**src/rtl/bus_restoring_divider.sv**
```systemverilog
// -----------------------------------------------------------------------------
// bus_restoring_divider
//
// Unsigned restoring divider with a valid/ready byte-bus front end and back end.
// Operands arrive as BUS_W-bit beats (dividend MS beat first, then divisor MS
// beat first). The quotient and remainder are computed one bit per clock. They
// leave as BUS_W-bit beats: quotient MS->LS, then remainder MS->LS.
//
// Parameters
//   DATA_W : operand / quotient / remainder width (multiple of BUS_W, >= 2*BUS_W)
//   BUS_W  : bus beat width
//
// Ports
//   clk        in   clock, rising edge
//   rst        in   asynchronous, active-high reset
//   in_valid   in   operand beat valid
//   in_ready   out  block accepts operand beats (LOAD state)
//   in_data    in   operand beat [BUS_W]
//   out_valid  out  result beat valid (SEND state)
//   out_ready  in   consumer accepts result beat
//   out_data   out  result beat [BUS_W]
//   busy       out  high while dividing or sending
//   div_err    out  divide-by-zero flag (only driven with BUSDIV_DIVZERO_EN)
//
// Build option
//   BUSDIV_DIVZERO_EN : when defined, a zero divisor skips iteration and
//                       reports div_err during SEND. When undefined, a zero
//                       divisor iterates normally and div_err is tied low.
//                       The quotient and remainder are the same in both builds.
// -----------------------------------------------------------------------------
module bus_restoring_divider #(
    parameter int DATA_W = 16,
    parameter int BUS_W  = 8
) (
    input  logic             clk,
    input  logic             rst,
    input  logic             in_valid,
    output logic             in_ready,
    input  logic [BUS_W-1:0] in_data,
    output logic             out_valid,
    input  logic             out_ready,
    output logic [BUS_W-1:0] out_data,
    output logic             busy,
    output logic             div_err
);

    localparam int BEATS  = DATA_W / BUS_W;
    localparam int NBEATS = 2 * BEATS;
    localparam int CNT_W  = $clog2(NBEATS);
    localparam int STEP_W = $clog2(DATA_W);
    // The final operand beat is taken straight from in_data, so the load
    // register only has to hold the earlier beats.
    localparam int LOAD_W = 2 * DATA_W - BUS_W;

    localparam logic [CNT_W-1:0]  LAST_BEAT = CNT_W'(NBEATS - 1);
    localparam logic [STEP_W-1:0] LAST_STEP = STEP_W'(DATA_W - 1);

    typedef enum logic [1:0] {
        ST_LOAD,
        ST_DIV,
        ST_SEND
    } state_t;

    state_t              r_state;
    logic [CNT_W-1:0]    r_beat_cnt;   // shared by input and output beat counting
    logic [LOAD_W-1:0]   r_load;
    logic [DATA_W-1:0]   r_q;
    logic [DATA_W-1:0]   r_d;
    // The partial remainder is only ever written with a non-negative value
    // smaller than 2^DATA_W, so its top bit is always zero and is not stored.
    logic [DATA_W-1:0]   r_p;
    logic [STEP_W-1:0]   r_step;
    logic [2*DATA_W-1:0] r_out_sr;
    logic                r_in_ready;
    logic                r_out_valid;
    logic                r_busy;
`ifdef BUSDIV_DIVZERO_EN
    logic                r_div_err;
`endif

    logic                w_in_fire;
    logic                w_out_fire;
    logic [2*DATA_W-1:0] w_load_next;
    logic [DATA_W:0]     w_shifted;
    logic [DATA_W:0]     w_trial;
    logic                w_neg;
    logic [DATA_W-1:0]   w_p_next;
    logic [DATA_W-1:0]   w_q_next;

    assign w_in_fire   = in_valid & r_in_ready;
    assign w_out_fire  = out_ready & r_out_valid;
    assign w_load_next = {r_load, in_data};

    // One restoring step: shift the next dividend bit into the partial
    // remainder and try to subtract the divisor. A set MSB means the trial
    // went negative, so the shifted value is kept and the quotient bit is 0.
    assign w_shifted = {r_p, r_q[DATA_W-1]};
    assign w_trial   = w_shifted - {1'b0, r_d};
    assign w_neg     = w_trial[DATA_W];
    assign w_p_next  = w_neg ? w_shifted[DATA_W-1:0] : w_trial[DATA_W-1:0];
    assign w_q_next  = {r_q[DATA_W-2:0], ~w_neg};

    // NOTE: all state below is written with non-blocking assignments so every
    // register samples the pre-edge values of the others, whatever the order
    // of the statements.
    always_ff @(posedge clk or posedge rst) begin
        if (rst) begin
            // NOTE: the datapath registers are reset as well as the control
            // registers, so an aborted operation leaves no operand or result
            // behind.
            r_state     <= ST_LOAD;
            r_beat_cnt  <= '0;
            r_load      <= '0;
            r_q         <= '0;
            r_d         <= '0;
            r_p         <= '0;
            r_step      <= '0;
            r_out_sr    <= '0;
            r_in_ready  <= 1'b1;
            r_out_valid <= 1'b0;
            r_busy      <= 1'b0;
`ifdef BUSDIV_DIVZERO_EN
            r_div_err   <= 1'b0;
`endif
        end else begin
            case (r_state)
                ST_LOAD: begin
                    if (w_in_fire) begin
                        r_load <= w_load_next[LOAD_W-1:0];
                        if (r_beat_cnt == LAST_BEAT) begin
                            r_beat_cnt <= '0;
                            r_q        <= w_load_next[2*DATA_W-1:DATA_W];
                            r_d        <= w_load_next[DATA_W-1:0];
                            r_p        <= '0;
                            r_step     <= '0;
                            r_in_ready <= 1'b0;
                            r_busy     <= 1'b1;
                            r_state    <= ST_DIV;
                        end else begin
                            r_beat_cnt <= r_beat_cnt + 1'b1;
                        end
                    end
                end

                ST_DIV: begin
`ifdef BUSDIV_DIVZERO_EN
                    // A zero divisor is known on the first DIV cycle; the
                    // iterated answer would be {all ones, dividend}, so
                    // produce it directly.
                    if (r_d == '0) begin
                        r_out_sr    <= {{DATA_W{1'b1}}, r_q};
                        r_out_valid <= 1'b1;
                        r_div_err   <= 1'b1;
                        r_state     <= ST_SEND;
                    end else begin
`else
                    begin
`endif
                        r_q    <= w_q_next;
                        r_p    <= w_p_next;
                        r_step <= r_step + 1'b1;
                        if (r_step == LAST_STEP) begin
                            r_out_sr    <= {w_q_next, w_p_next};
                            r_out_valid <= 1'b1;
                            r_state     <= ST_SEND;
                        end
                    end
                end

                ST_SEND: begin
                    if (w_out_fire) begin
                        // Zeros shift in, so out_data is zero again once
                        // every beat has been sent.
                        r_out_sr <= {r_out_sr[2*DATA_W-BUS_W-1:0], {BUS_W{1'b0}}};
                        if (r_beat_cnt == LAST_BEAT) begin
                            r_beat_cnt  <= '0;
                            r_out_valid <= 1'b0;
                            r_in_ready  <= 1'b1;
                            r_busy      <= 1'b0;
`ifdef BUSDIV_DIVZERO_EN
                            r_div_err   <= 1'b0;
`endif
                            r_state     <= ST_LOAD;
                        end else begin
                            r_beat_cnt <= r_beat_cnt + 1'b1;
                        end
                    end
                end

                default: begin
                    r_state <= ST_LOAD;
                end
            endcase
        end
    end

    assign in_ready  = r_in_ready;
    assign out_valid = r_out_valid;
    assign out_data  = r_out_sr[2*DATA_W-1 -: BUS_W];
    assign busy      = r_busy;
`ifdef BUSDIV_DIVZERO_EN
    assign div_err   = r_div_err;
`else
    assign div_err   = 1'b0;
`endif

endmodule

```
**config.mk**
```make
export PLATFORM = ihp-sg13g2
export DESIGN_NAME = bus_restoring_divider
export DESIGN_NICKNAME = d
export VERILOG_FILES = /design/src/rtl/bus_restoring_divider.sv
export SDC_FILE = /design/constraint.sdc
export NUM_CORES = 1
export LEC_CHECK = 0
export ABC_AREA = 1
export BUFFER_PORTS_ARGS = -buffer_cell sg13g2_buf_2
export CAP_MARGIN = 40
export CORE_ASPECT_RATIO = 0.7
export CORE_MARGIN = 20
export CORE_UTILIZATION = 45
export DETAILED_ROUTE_END_ITERATION = 8
export HOLD_SLACK_MARGIN = 0.08
export PLACE_DENSITY = 0.72
export SLEW_MARGIN = 20
export SYNTH_ARGS = -nofsm -noshare
export SYNTH_HDL_FRONTEND = slang
export SYNTH_SLANG_ARGS = --single-unit
```
**constraint.sdc**
```tcl
create_clock -name clk -period 4.5 [get_ports clk]
set_input_delay 0 -clock clk [delete_from_list [all_inputs] [get_ports clk]]
set_output_delay 0 -clock clk [all_outputs]
set_load 0.01 [all_outputs]
```
== After elaboration in Yosys (flattened, before gate mapping) ==
Cells that the tools add are included.

* Output and inout port bits: 12
* Latch bits: 0
* Word-level logic and storage cells: 71
* Input bits: 12
* Memories: 0
* Bits in writable memories: 0
* Flip-flop bits (word level): 115
* Bits in read-only memories: 0

* Multiplexer cells: 33
* Magnitude comparators: 0
* Equality and inequality tests: 9
* Shift-type cells: 0
* $add $sub $neg: 3
* Multiply operators: 0
* Reductions and logical operators: 12
* Bitwise operators: 3
* Div/mod/pow operators: 0

{| class="wikitable"
|+ Operators with widths
! cell !! count
|-
| 2-to-1 mux 16 bit || 5
|-
| 2-to-1 mux 32 bit || 2
|-
| case mux 16 bit (2 select lines) || 2
|-
| case mux 32 bit (2 select lines) || 1
|-
| subtractor 17 x 16 -> 17 bit || 1
|-
| 2-to-1 mux 2 bit || 8
|-
| AND reduction 3 bit || 4
|-
| inequality test 2 bit (second input constant) || 5
|-
| AND reduction 5 bit || 2
|-
| 2-to-1 mux 4 bit || 2
|-
| case mux 4 bit (2 select lines) || 1
|-
| 2-to-1 mux 1 bit || 7
|-
| case mux 1 bit (2 select lines) || 3
|-
| case mux 2 bit (3 select lines) || 1
|-
| nonzero test 2 bit || 3
|-
| adder 4 x 1 -> 4 bit (second input constant) || 1
|-
| equality test 2 bit (second input constant) || 2
|-
| equality test 4 bit (second input constant) || 1
|-
| case mux 2 bit (2 select lines) || 1
|-
| AND reduction 4 bit || 1
|-
| adder 2 x 1 -> 2 bit (second input constant) || 1
|-
| bitwise AND 1 bit || 2
|-
| equality test 2 x 1 -> 1 bit (second input constant) || 1
|-
| logical NOT 2 bit || 1
|-
| 2 further kinds || 2
|}

== Depth between registers and ports, before layout ==
Gate-level depths: netlist of the first run.

* Depth in word-level cells: 4
* Depth in mapped cells: 25
* Mapped depth without buffers: 23

== Worst setup path before layout of the first run ==
No wires, ideal clock.

* Kind: reg2reg
* Start: register r_d[2]
* End: register r_out_sr[5]
* Library setup time: 129 ps
* Data arrival time: 1,740 ps
* Setup slack: 2,631 ps
* Cell stages (with the launch flop): 25
* Period minus slack after synthesis: 1,869 ps
* Required time: 4,371 ps
* Path buffers: 3
* Cells stage by stage: dfrbpq_1 > inv_4 > nand2_2 > nor2b_2 > inv_2 > o21ai_1 > nand3_1 > nand2_2 > nand3_1 > nand2_2 > nand3_1 > nand2_2 > nand3_1 > nand2_2 > nand2_2 > nand2_2 > nand2_2 > nand3_1 > buf_8 > nand2_2 > buf_8 > buf_16 > nand2_1 > o21ai_1 > o21ai_1

* Longest elaborated chain between the ends: 4

{| class="wikitable"
|+ RTL lines
! item !! RTL line !! source
|-
| start: declaration || 68 || <nowiki>logic [DATA_W-1:0] r_d;</nowiki>
|-
| start signal: assignment || 133 || <nowiki>r_d <= w_load_next[DATA_W-1:0];</nowiki>
|-
| subtractor 17 x 16 -> 17 bit || 98 || <nowiki>assign w_trial = w_shifted - {1'b0, r_d};</nowiki>
|-
| 2-to-1 mux 16 bit || 100 || <nowiki>assign w_p_next = w_neg ? w_shifted[DATA_W-1:0] : w_trial[DATA_W-1:0];</nowiki>
|-
| 2-to-1 mux 32 bit || 162 || <nowiki>if (r_step == LAST_STEP) begin</nowiki>
|-
| case mux 32 bit (2 select lines) || 126 || <nowiki>case (r_state)</nowiki>
|-
| end signal: assignment || 163 || <nowiki>r_out_sr <= {w_q_next, w_p_next};</nowiki>
|-
| end signal: assignment || 174 || <nowiki>r_out_sr <= {r_out_sr[2*DATA_W-BUS_W-1:0], {BUS_W{1'b0}}};</nowiki>
|-
| end: declaration || 73 || <nowiki>logic [2*DATA_W-1:0] r_out_sr;</nowiki>
|}

Every way passes these cells. The select of a mux whose other input is x is not followed.
A chain may end at the register's enable or synchronous reset.

== Worst setup path after layout of the first run ==
* Start: register r_q[15]
* End: register r_p[0]

* Longest elaborated chain between the ends: 3

{| class="wikitable"
|+ RTL lines
! item !! RTL line !! source
|-
| start: declaration || 67 || <nowiki>logic [DATA_W-1:0] r_q;</nowiki>
|-
| start signal: assignment || 132 || <nowiki>r_q <= w_load_next[2*DATA_W-1:DATA_W];</nowiki>
|-
| start signal: assignment || 159 || <nowiki>r_q <= w_q_next;</nowiki>
|-
| subtractor 17 x 16 -> 17 bit || 98 ||
|-
| 2-to-1 mux 16 bit (*) || 100 ||
|-
| case mux 16 bit (2 select lines) (*) || 126 ||
|-
| end signal: assignment || 160 || <nowiki>r_p <= w_p_next;</nowiki>
|-
| end: declaration || 71 || <nowiki>logic [DATA_W-1:0] r_p;</nowiki>
|}

Mark *: on every way between the ends. The rest lies on a longest branch, timed or not.

==> results of run 1 <==
[synthesized netlist by cell type (all sizes together)]
cell      n  area (µm²)
a22oi     7        75.9
a21oi    43         396
nor2     41         301
xor2      3        43.5
mux2      8         145
xnor2    12         174
inv      60         337
nand3    31         281
tielo     1        7.26
and3      1        12.7
and2      1        9.07
o21ai   116        1050
nor3      3        27.2
nor2b     7        67.1
nand4     1        10.9
dfrbpq  115        5630
nand2b   32         290
buf      48         492
nand2   171        1310
[flip-flops by register name, summed over array words and instances (netlist names)]
name / flops
busy: 1
in_ready: 1
out_valid: 1
r_beat_cnt: 2
r_d: 16
r_load: 24
r_out_sr: 32
r_p: 16
r_q: 16
r_state: 2
r_step: 4
[critical path: stages (launching register included)]
cell and delay [ns]:
dfrbpq_1 0.21, inv_2 0.05, nand2_1 0.06, a21oi_2 0.09, o21ai_1 0.15, nand3_1 0.15, nand2_2 0.06, nand3_1 0.11
nand2_2 0.05, nand3_1 0.11, nand2_2 0.06, nand3_1 0.09, nand2_2 0.06, nand2_2 0.05, nand2_2 0.05, nand2_2 0.06
nand2_2 0.04, nand2_2 0.05, nand2_2 0.06, buf_1 0.18, buf_1 0.21, buf_1 0.23, nand3_1 0.17, nand3_1 0.09
nand2_1 0.07
[power by group]
part	total, mW	switching [mW]	internal (mW)
combinational	0.0266	0.0165	0.00999
clock	1.48	0.419	1.06
sequential	1.32	0	1.32
[metrics by stage]
stage,instance area (µm²),setup slack [ns],cells
after CTS,12600,1.91,808
final,12600,1.85,808
after detailed placement,10800,1.99,735
after global placement,10800,2.06,735
after floorplan,10700,2.32,701
after global routing,12600,1.62,808
[how the worst min path moves through the flow]
stage | slack [ns] | cells after the start | end
floorplan | 0.1 | 2 | r_d[2]
global placement | 0.18 | 3 | r_d[5]
detailed placement | 0.18 | 3 | r_d[4]
CTS | 0.17 | 4 | r_d[4]
global route | 0.17 | 4 | r_d[4]
finish | 0.18 | 4 | r_d[4]
[routing by layer]
metal | global-route usage [%] | vias up | wire length, µm
Metal1 | - | 2556 | -
Metal5 | 0 | - | 37
Metal4 | 0 | 2 | 691
Metal2 | 16.6 | 2244 | 9330
Metal3 | 11.5 | 101 | 8940
[cell families after synthesis]
group	count (synthesis)	synth area share (%)
other	1	0.0680
AND/OR/NAND/NOR	288	21.7
XOR/XNOR	15	2.04
AO/OA/AOI/OAI	166	14.3
buffers and inverters	108	7.77
multiplexers	8	1.36
flip-flops	115	52.8
[layout make-up]
class | count | area (µm²) | area share [%]
Tie cell | 1 | 7.26 | 0.0577
Clock buffer | 49 | 1500 | 12.0
Multi-Input combinational cell | 477 | 4200 | 33.4
Sequential cell | 115 | 5630 | 44.8
Inverter | 60 | 337 | 2.69
Timing Repair Buffer | 93 | 815 | 6.48
Clock inverter | 13 | 70.8 | 0.563
[repair_timing]
action | CTS | global route
endpoints found under the hold margin | 25 | 0
hold buffers | 11 | 0
resized for setup | 0 | 0
==> results.sh, run 1 <==
export IMPL_fin_nets=809
export IMPL_coreArea_um2=22900
export IMPL_syn_area_um2=10700
export IMPL_antenna_found_initial=0
export IMPL_num_rows=33
export IMPL_cts_num_sinks=115
export IMPL_avgViaCountPerCell=6.07
export IMPL_max_slew_margin_pct=82.3
export IMPL_r2r_end="r_p[0]"
export IMPL_synth_seq_area_share_pct=52.8
export IMPL_crit_fanout=8
export IMPL_ys_types=28
export IMPL_drtIter0Drc=214
export IMPL_ys_warnings_count=1
export IMPL_layout_common_cells="nand2_1 (151), o21ai_1 (116), dfrbpq_1 (115), inv_1 (69), buf_1 (60)"
export IMPL_grt_usage_pct=6.90
export IMPL_globalplace_congestion=0.497
export IMPL_syn_inst=701
export IMPL_min_period_ns=2.65
export IMPL_fin_total_pwr_mw=2.82
export IMPL_critPathLaunch="r_q[15]"
export IMPL_tap_cells=0
export IMPL_violations="max-fanout violations"
export IMPL_globalRouteOverflowTotal=0
export IMPL_ys_ff_latch=115
export IMPL_areaGrowthSynthToFinish_pct=17.8
export IMPL_grt_pass1_vias=5029
export IMPL_rsz0062_at_grt="false"
export IMPL_min_path_type="input pin to flip-flop"
export IMPL_endpoint="r_p[0]"
export IMPL_clk_latency_ns=0.36
export IMPL_drv_fanout=1
export IMPL_clk_pin_slew_ns=0.02
export IMPL_worstSetupStartpointType="flip-flop"
export IMPL_power_leakage_nw=738
export IMPL_fin_tns_setup_ns=0
export IMPL_postRouteAntennaNets=0
export IMPL_power_density_nw_per_um2=225
export IMPL_wl_per_cell_um=23.5
export IMPL_hold_viol=0
export IMPL_setup_violations_final=0
export IMPL_worstSetupPathType="flip-flop to flip-flop"
export IMPL_io_buffers=22
export IMPL_cts_root_buf="buf_8"
export IMPL_cts_max_level=5
export IMPL_die_y_um=169
export IMPL_peakVddDrop_mv=3.08
export IMPL_antennaDiodeCount=0
export IMPL_status="complete, but fails checks"
export IMPL_chipWidth_um=224
export IMPL_cap_violations=0
export IMPL_firstDrtPassIters=4
export IMPL_io_pins=24
export IMPL_crit_arrival_ns=2.89
export IMPL_vias=4903
export IMPL_fmax_mhz=377
export IMPL_end_kind="flip-flop"
export IMPL_tightest_slew_ns=0.445
export IMPL_cts_buffers=49
export IMPL_clock_skew_ns=0.00862
export IMPL_filler_cell_count=1244
export IMPL_cts_tree="done"
export IMPL_reg2reg_slack_ns=1.85
export IMPL_min_from="in_data[4]"
export IMPL_die_area_um2=37800
export IMPL_layout_commonest_cell="nand2_1"
export IMPL_cp_required_ns=4.74
export IMPL_layout_drive_gt1_share_pct=12.1
export IMPL_initial_core_util_pct=46.5
export IMPL_syn_nets=713
export IMPL_grt_max_degree=17
export IMPL_reg2reg_from="r_q[15]"
export IMPL_cts_setup_buffers=0
export IMPL_clk_path_buf_depth=3
export IMPL_fin_hold_ws_ns=0.180
export IMPL_slew_violations=0
export IMPL_r2r_cells=24
export IMPL_grt_pass1_wl_um=31200
export IMPL_fin_util_pct=54.8
export IMPL_drt_wl_total_um=19000
export IMPL_postSynthAreaPerCell_um2=15.2
export IMPL_place_hpwl_um=13700
export IMPL_fin_crit_sh_pct=58.9
export IMPL_drc=0
No activity file was read; power rests on OpenSTA's default activity.
==> inputs of run 2 (changes only) <==
Clock period 4.5 ns to 2.5 ns, I/O delays scaled along.
==> results.sh, run 2 (synthesis gave the netlist of run 1 again) <==
export IMPL_status="complete, but fails checks"
export IMPL_violations="max-fanout violations"
export IMPL_die_y_um=169
export IMPL_final_area_um2=12600
export IMPL_fmax_mhz=458
export IMPL_cp_required_ns=2.72
export IMPL_max_slew_margin_pct=83.1
export IMPL_drtIter0Drc=203
export IMPL_crit_fanout=8
export IMPL_fin_hold_ws_ns=0.190
export IMPL_dp_cells=737
export IMPL_fin_tns_setup_ns=0
export IMPL_wl_metal3_um=9250
export IMPL_grt_usage_pct=6.94
export IMPL_cap_violations=0
export IMPL_cts_root_buf="buf_8"
export IMPL_min_path_type="input pin to flip-flop"
export IMPL_num_rows=33
export IMPL_layout_common_cells="nand2_1 (151), o21ai_1 (116), dfrbpq_1 (115), inv_1 (69), buf_1 (62)"
export IMPL_power_internal_mw=4.29
export IMPL_critPathLaunch="r_d[2]"
export IMPL_stdcell_count=810
export IMPL_drt_wl_total_um=19200
export IMPL_avgViaCountPerCell=6.06
export IMPL_reg2reg_from="r_d[2]"
export IMPL_initial_core_util_pct=46.5
export IMPL_placed_area_um2=10800
export IMPL_drt_metal2_wl_um=9450
export IMPL_globalplace_congestion=0.498
export IMPL_power_density_nw_per_um2=402
export IMPL_cts_buffers=49
export IMPL_min_from="in_data[4]"
export IMPL_r2r_end="r_p[14]"
export IMPL_grt_pass1_vias=5001
export IMPL_critPathMostFrequentCell="nand2_2"
export IMPL_peakVddDrop_mv=10.8
export IMPL_tap_cells=0
export IMPL_largest_reg_flops=32
export IMPL_firstDrtPassIters=4
export IMPL_pre_cts_ws_ns=0.350
export IMPL_wl_metal4_um=443
export IMPL_slew_violations=0
export IMPL_layout_commonest_cell="nand2_1"
export IMPL_reg_largest_list="r_out_sr x32, r_load x24"
export IMPL_globalRouteOverflowTotal=0
export IMPL_chipWidth_um=224
export IMPL_rsz0062_at_grt="false"
export IMPL_die_area_um2=37800
export IMPL_end_kind="flip-flop"
export IMPL_max_stage_delay_ns=0.21
export IMPL_grt_pass1_wl_um=31000
export IMPL_worstSetupStartpointType="flip-flop"
export IMPL_seq_power_share_pct=46.8
export IMPL_slowest_stage="buf_1"
export IMPL_fin_crit_sh_pct=87.3
export IMPL_drv_fanout=1
export IMPL_cp_cell_sequence="inv_4 -> nand2_2 -> nor2b_2 -> inv_2 -> o21ai_1 -> nand3_1 -> nand2_2 -> nand3_1 -> nand2_2 -> nand3_1 -> nand2_2 -> nand3_1 -> nand2_2 -> nand2_2 -> nand2_2 -> nand2_2 -> nand2_2 -> nand2_2 -> nand2_2 -> buf_1 -> nand2_1 -> nand2_1 -> nand2_1 -> o21ai_1"
export IMPL_drc=0
export IMPL_postRouteAntennaNets=0
export IMPL_worstSetupPathType="flip-flop to flip-flop"
export IMPL_fin_nets=811
export IMPL_io_buffers=22
export IMPL_wl_per_cell_um=23.7
export IMPL_areaGrowthSynthToFinish_pct=17.9
export IMPL_clkPwrFrac_pct=52.3
export IMPL_clk_path_buf_depth=3
export IMPL_finalWorstSetupSlack_ns=0.317
export IMPL_antennaDiodeCount=0
export IMPL_cts_setup_buffers=0
export IMPL_filler_cell_count=1223
export IMPL_p_switching_uw=770
export IMPL_clk_pin_slew_ns=0.02
export IMPL_vias=4906
export IMPL_grt_max_degree=17
export IMPL_cts_tree="done"
export IMPL_p_sw_share_pct=15.2
export IMPL_hold_viol=0
export IMPL_clk_latency_ns=0.36
export IMPL_worstHoldPathCells=4
export IMPL_io_pins=24
export IMPL_tightest_slew_ns=0.424
export IMPL_combPwrFrac_pct=1.0
export IMPL_place_hpwl_um=14400
export IMPL_antenna_found_initial=0
export IMPL_layout_drive_gt1_share_pct=12.1
export IMPL_clock_skew_ns=0.00593
export IMPL_hold_path_end="r_load[4]"
export IMPL_min_period_ns=2.18
export IMPL_power_leakage_nw=740
export IMPL_reg2reg_slack_ns=0.32
export IMPL_routed_top_layer="Metal5"
export IMPL_cts_max_level=5
export IMPL_coreArea_um2=22900
export IMPL_cts_num_sinks=115
export IMPL_top_register="r_out_sr"
export IMPL_crit_arrival_ns=2.41
export IMPL_r2r_cells=24
export IMPL_setup_violations_final=0
## run 2: timing repair
| action | CTS | global route |
|---|---|---|
| gates resized for setup | 0 | 0 |
| hold endpoints to repair | 25 | 0 |
| hold buffers | 11 | 0 |
## run 2: critical path, delay by kind of cell, from the launching register on
kind / cells / cell delay, ns
compound gates: 2 / 0.16
buf+inv: 3 / 0.28
simple gates: 19 / 1.41
flops: 1 / 0.19
## run 2: layout make-up
| class | count | area, µm² | area share [%] |
|---|---|---|---|
| inverters | 60 | 337 | 2.68 |
| clock buffers | 49 | 1500 | 12.0 |
| repair buffers | 95 | 829 | 6.59 |
| multi-input cells | 477 | 4200 | 33.4 |
| tie cells | 1 | 7.26 | 0.0577 |
| clock inverters | 13 | 70.8 | 0.562 |
| flip-flops and latches | 115 | 5630 | 44.8 |
## run 2: layer usage
layer / GRT usage [%] / vias up
Metal2: 16.3 / 2236
Metal3: 11.9 / 101
Metal1: - / 2567
Metal4: 0 / 2
Metal5: 0 / -
## run 2: stage by stage
stage / power [mW] / utilization (%)
6_report: 5.06 / 54.9
3_3_place_gp: 2.42 / 47.2
4_1_cts: 5.08 / 54.9
3_5_place_dp: 2.42 / 47.2
2_1_floorplan: 2.41 / -
5_1_grt: 5.19 / 54.9
## run 2: worst max-delay path by stage
stage	to	slack (ns)	cells past startpoint
after floorplan	busy	0.32	1
after global placement	r_p[1]	0.41	21
after detailed placement	r_p[1]	0.35	21
after CTS	r_p[1]	0.33	21
after global routing	r_p[14]	0.1	23
final	r_p[14]	0.32	24
## run 2: power groups by stage
| stage | clock network [mW] | logic (mW) | registers (mW) |
|---|---|---|---|
| 2_1_floorplan | 0 | 0.0185 | 2.40 |
| 3_3_place_gp | 0 | 0.0368 | 2.39 |
| 3_5_place_dp | 0 | 0.0384 | 2.39 |
| 4_1_cts | 2.67 | 0.0488 | 2.37 |
| 5_1_grt | 2.77 | 0.0529 | 2.37 |
| 6_report | 2.65 | 0.0488 | 2.37 |
==> inputs of run 3 (changes only) <==
Settings changed: PLACE_DENSITY 0.72 to 0.75.
Clock period 2.5 ns to 1.8 ns, I/O delays scaled along.
==> results.sh, run 3 (synthesis gave the netlist of run 1 again) <==
export IMPL_grt_busiest_layer="Metal2"
export IMPL_grt_pass1_vias=5397
export IMPL_die_area_um2=37800
export IMPL_fin_nets=883
export IMPL_slew_violations=0
export IMPL_wl_per_cell_um=24.4
export IMPL_peakVddDrop_mv=10.0
export IMPL_drt_metal2_wl_um=10100
export IMPL_worstSetupPathType="flip-flop to flip-flop"
export IMPL_cts_num_sinks=115
export IMPL_io_pins=24
export IMPL_fmax_mhz=469
export IMPL_tightest_slew_ns=0.286
export IMPL_grt_max_degree=17
export IMPL_reg_largest_list="r_out_sr x32, r_load x24"
export IMPL_final_area_um2=13200
export IMPL_globalRouteOverflowTotal=0
export IMPL_min_path_type="input pin to flip-flop"
export IMPL_critPathMostFrequentCell="nand2_2"
export IMPL_max_stage_delay_ns=0.20
export IMPL_fin_total_pwr_mw=7.05
export IMPL_layout_drive_gt1_share_pct=13.8
export IMPL_clk_path_buf_depth=3
export IMPL_globalplace_congestion=0.495
export IMPL_place_hpwl_um=14900
export IMPL_end_kind="flip-flop"
export IMPL_drtIter0Drc=381
export IMPL_cts_max_level=5
export IMPL_slowest_stage="dfrbpq_2"
export IMPL_grt_usage_pct=7.84
export IMPL_fin_crit_sh_pct=119
export IMPL_areaGrowthSynthToFinish_pct=23.7
export IMPL_status="complete, but fails checks"
export IMPL_coreArea_um2=22900
export IMPL_wl_metal4_um=1470
export IMPL_use_metal3_pct=12.9
export IMPL_placed_area_um2=11100
export IMPL_vias=5387
export IMPL_clk_pin_slew_ns=0.02
export IMPL_drt_wl_total_um=21500
export IMPL_min_period_ns=2.13
export IMPL_num_rows=33
export IMPL_chipWidth_um=224
export IMPL_power_leakage_nw=708
export IMPL_filler_cell_count=1203
export IMPL_finalWorstSetupSlack_ns=-0.334
export IMPL_cts_tree="done"
export IMPL_hold_viol=0
export IMPL_metal4_usage_pct=0.554
export IMPL_cts_root_buf="buf_8"
export IMPL_antennaDiodeCount=0
export IMPL_layout_common_cells="nand2_1 (147), buf_1 (120), o21ai_1 (116), dfrbpq_1 (111), inv_1 (68)"
export IMPL_postRouteAntennaNets=0
export IMPL_top_register="r_out_sr"
export IMPL_firstDrtPassIters=5
export IMPL_rsz0062_at_grt="true"
export IMPL_max_slew_margin_pct=88.6
export IMPL_tap_cells=0
export IMPL_die_y_um=169
export IMPL_layout_commonest_cell="nand2_1"
export IMPL_wl_metal3_um=10000
export IMPL_crit_fanout=8
export IMPL_avgViaCountPerCell=6.11
export IMPL_power_density_nw_per_um2=534
export IMPL_cap_violations=0
export IMPL_drv_fanout=1
export IMPL_initial_core_util_pct=46.5
export IMPL_grt_pass1_wl_um=34700
export IMPL_use_metal2_pct=18.6
export IMPL_largest_reg_flops=32
export IMPL_cp_required_ns=2.04
export IMPL_antenna_found_initial=0
export IMPL_violations="max-fanout violations, negative setup slack"
export IMPL_cts_buffers=49
export IMPL_io_buffers=22
export IMPL_clk_latency_ns=0.36
export IMPL_fin_util_pct=57.5
export IMPL_clock_skew_ns=0.00515
export IMPL_crit_arrival_ns=2.38
export IMPL_drc=0
export IMPL_setup_violations_final=34
export IMPL_fin_tns_setup_ns=-10.32
export IMPL_worstSetupStartpointType="flip-flop"
-- run 3: cell types whose count changed in the layout (fill, tap and decap cells not counted), sizes merged --
cell,change
buf,+72
-- run 3: power breakdown --
group / internal [mW] / total [mW] / switching [mW]
sequential: 3.29 / 3.29 / 0
clock: 2.65 / 3.69 / 1.04
combinational: 0.0261 / 0.0689 / 0.0428
-- run 3: worst paths after layout --
check	depth (start not counted)	to	slack, ns	startpoint
setup / recovery	25	r_out_sr[0]	-0.33	r_p[0]
min in group asynchronous	3	r_load[8]	0.28	rst
setup reg to reg	25	r_out_sr[0]	-0.33	r_p[0]
max in group asynchronous	6	r_d[7]	0.88	rst
hold reg to reg	2	r_beat_cnt[1]	0.29	r_beat_cnt[1]
hold / removal	4	r_load[4]	0.18	in_data[4]
-- run 3: through the flow --
step | hold WS (ns) | setup WS [ns] | std cells
2_1_floorplan | 0.0994 | -0.0592 | 701
3_3_place_gp | 0.172 | -0.152 | 767
3_5_place_dp | 0.185 | -0.289 | 769
4_1_cts | 0.162 | -0.229 | 882
5_1_grt | 0.177 | -0.525 | 882
6_report | 0.185 | -0.334 | 882
-- run 3: cell type report --
class                   instances  area [µm²]  area share, %
tie cells                       1        7.26         0.0550
repair buffers                167        1410           10.7
clock buffers                  49        1500           11.4
inverters                      60         343           2.60
multi-input cells             477        4220           32.0
clock inverters                13        70.8          0.536
flip-flops and latches        115        5640           42.7
-- run 3: critical path, delay by kind of cell, from the launching register on --
kind | cells | cell delay [ns]
AOI/OAI and AO/OA | 2 | 0.18
buffers and inverters | 4 | 0.32
DFF | 1 | 0.20
and+or+nand+nor | 19 | 1.33
-- run 3: what timing repair did --
action | 4_1_cts | 5_1_grt
hold endpoints to repair | 30 | 0
pin swaps | 6 | 11
endpoints found under the setup margin | 34 | 34
hold buffers | 11 | 0
resized for setup | 5 | 8
setup buffers | 40 | 6
-- run 3: metal layers --
layer | share of wire (%) | vias to the layer above
Metal5 | 0.065 | -
Metal4 | 6.8 | 2
Metal3 | 46 | 240
Metal2 | 47 | 2436
Metal1 | - | 2709
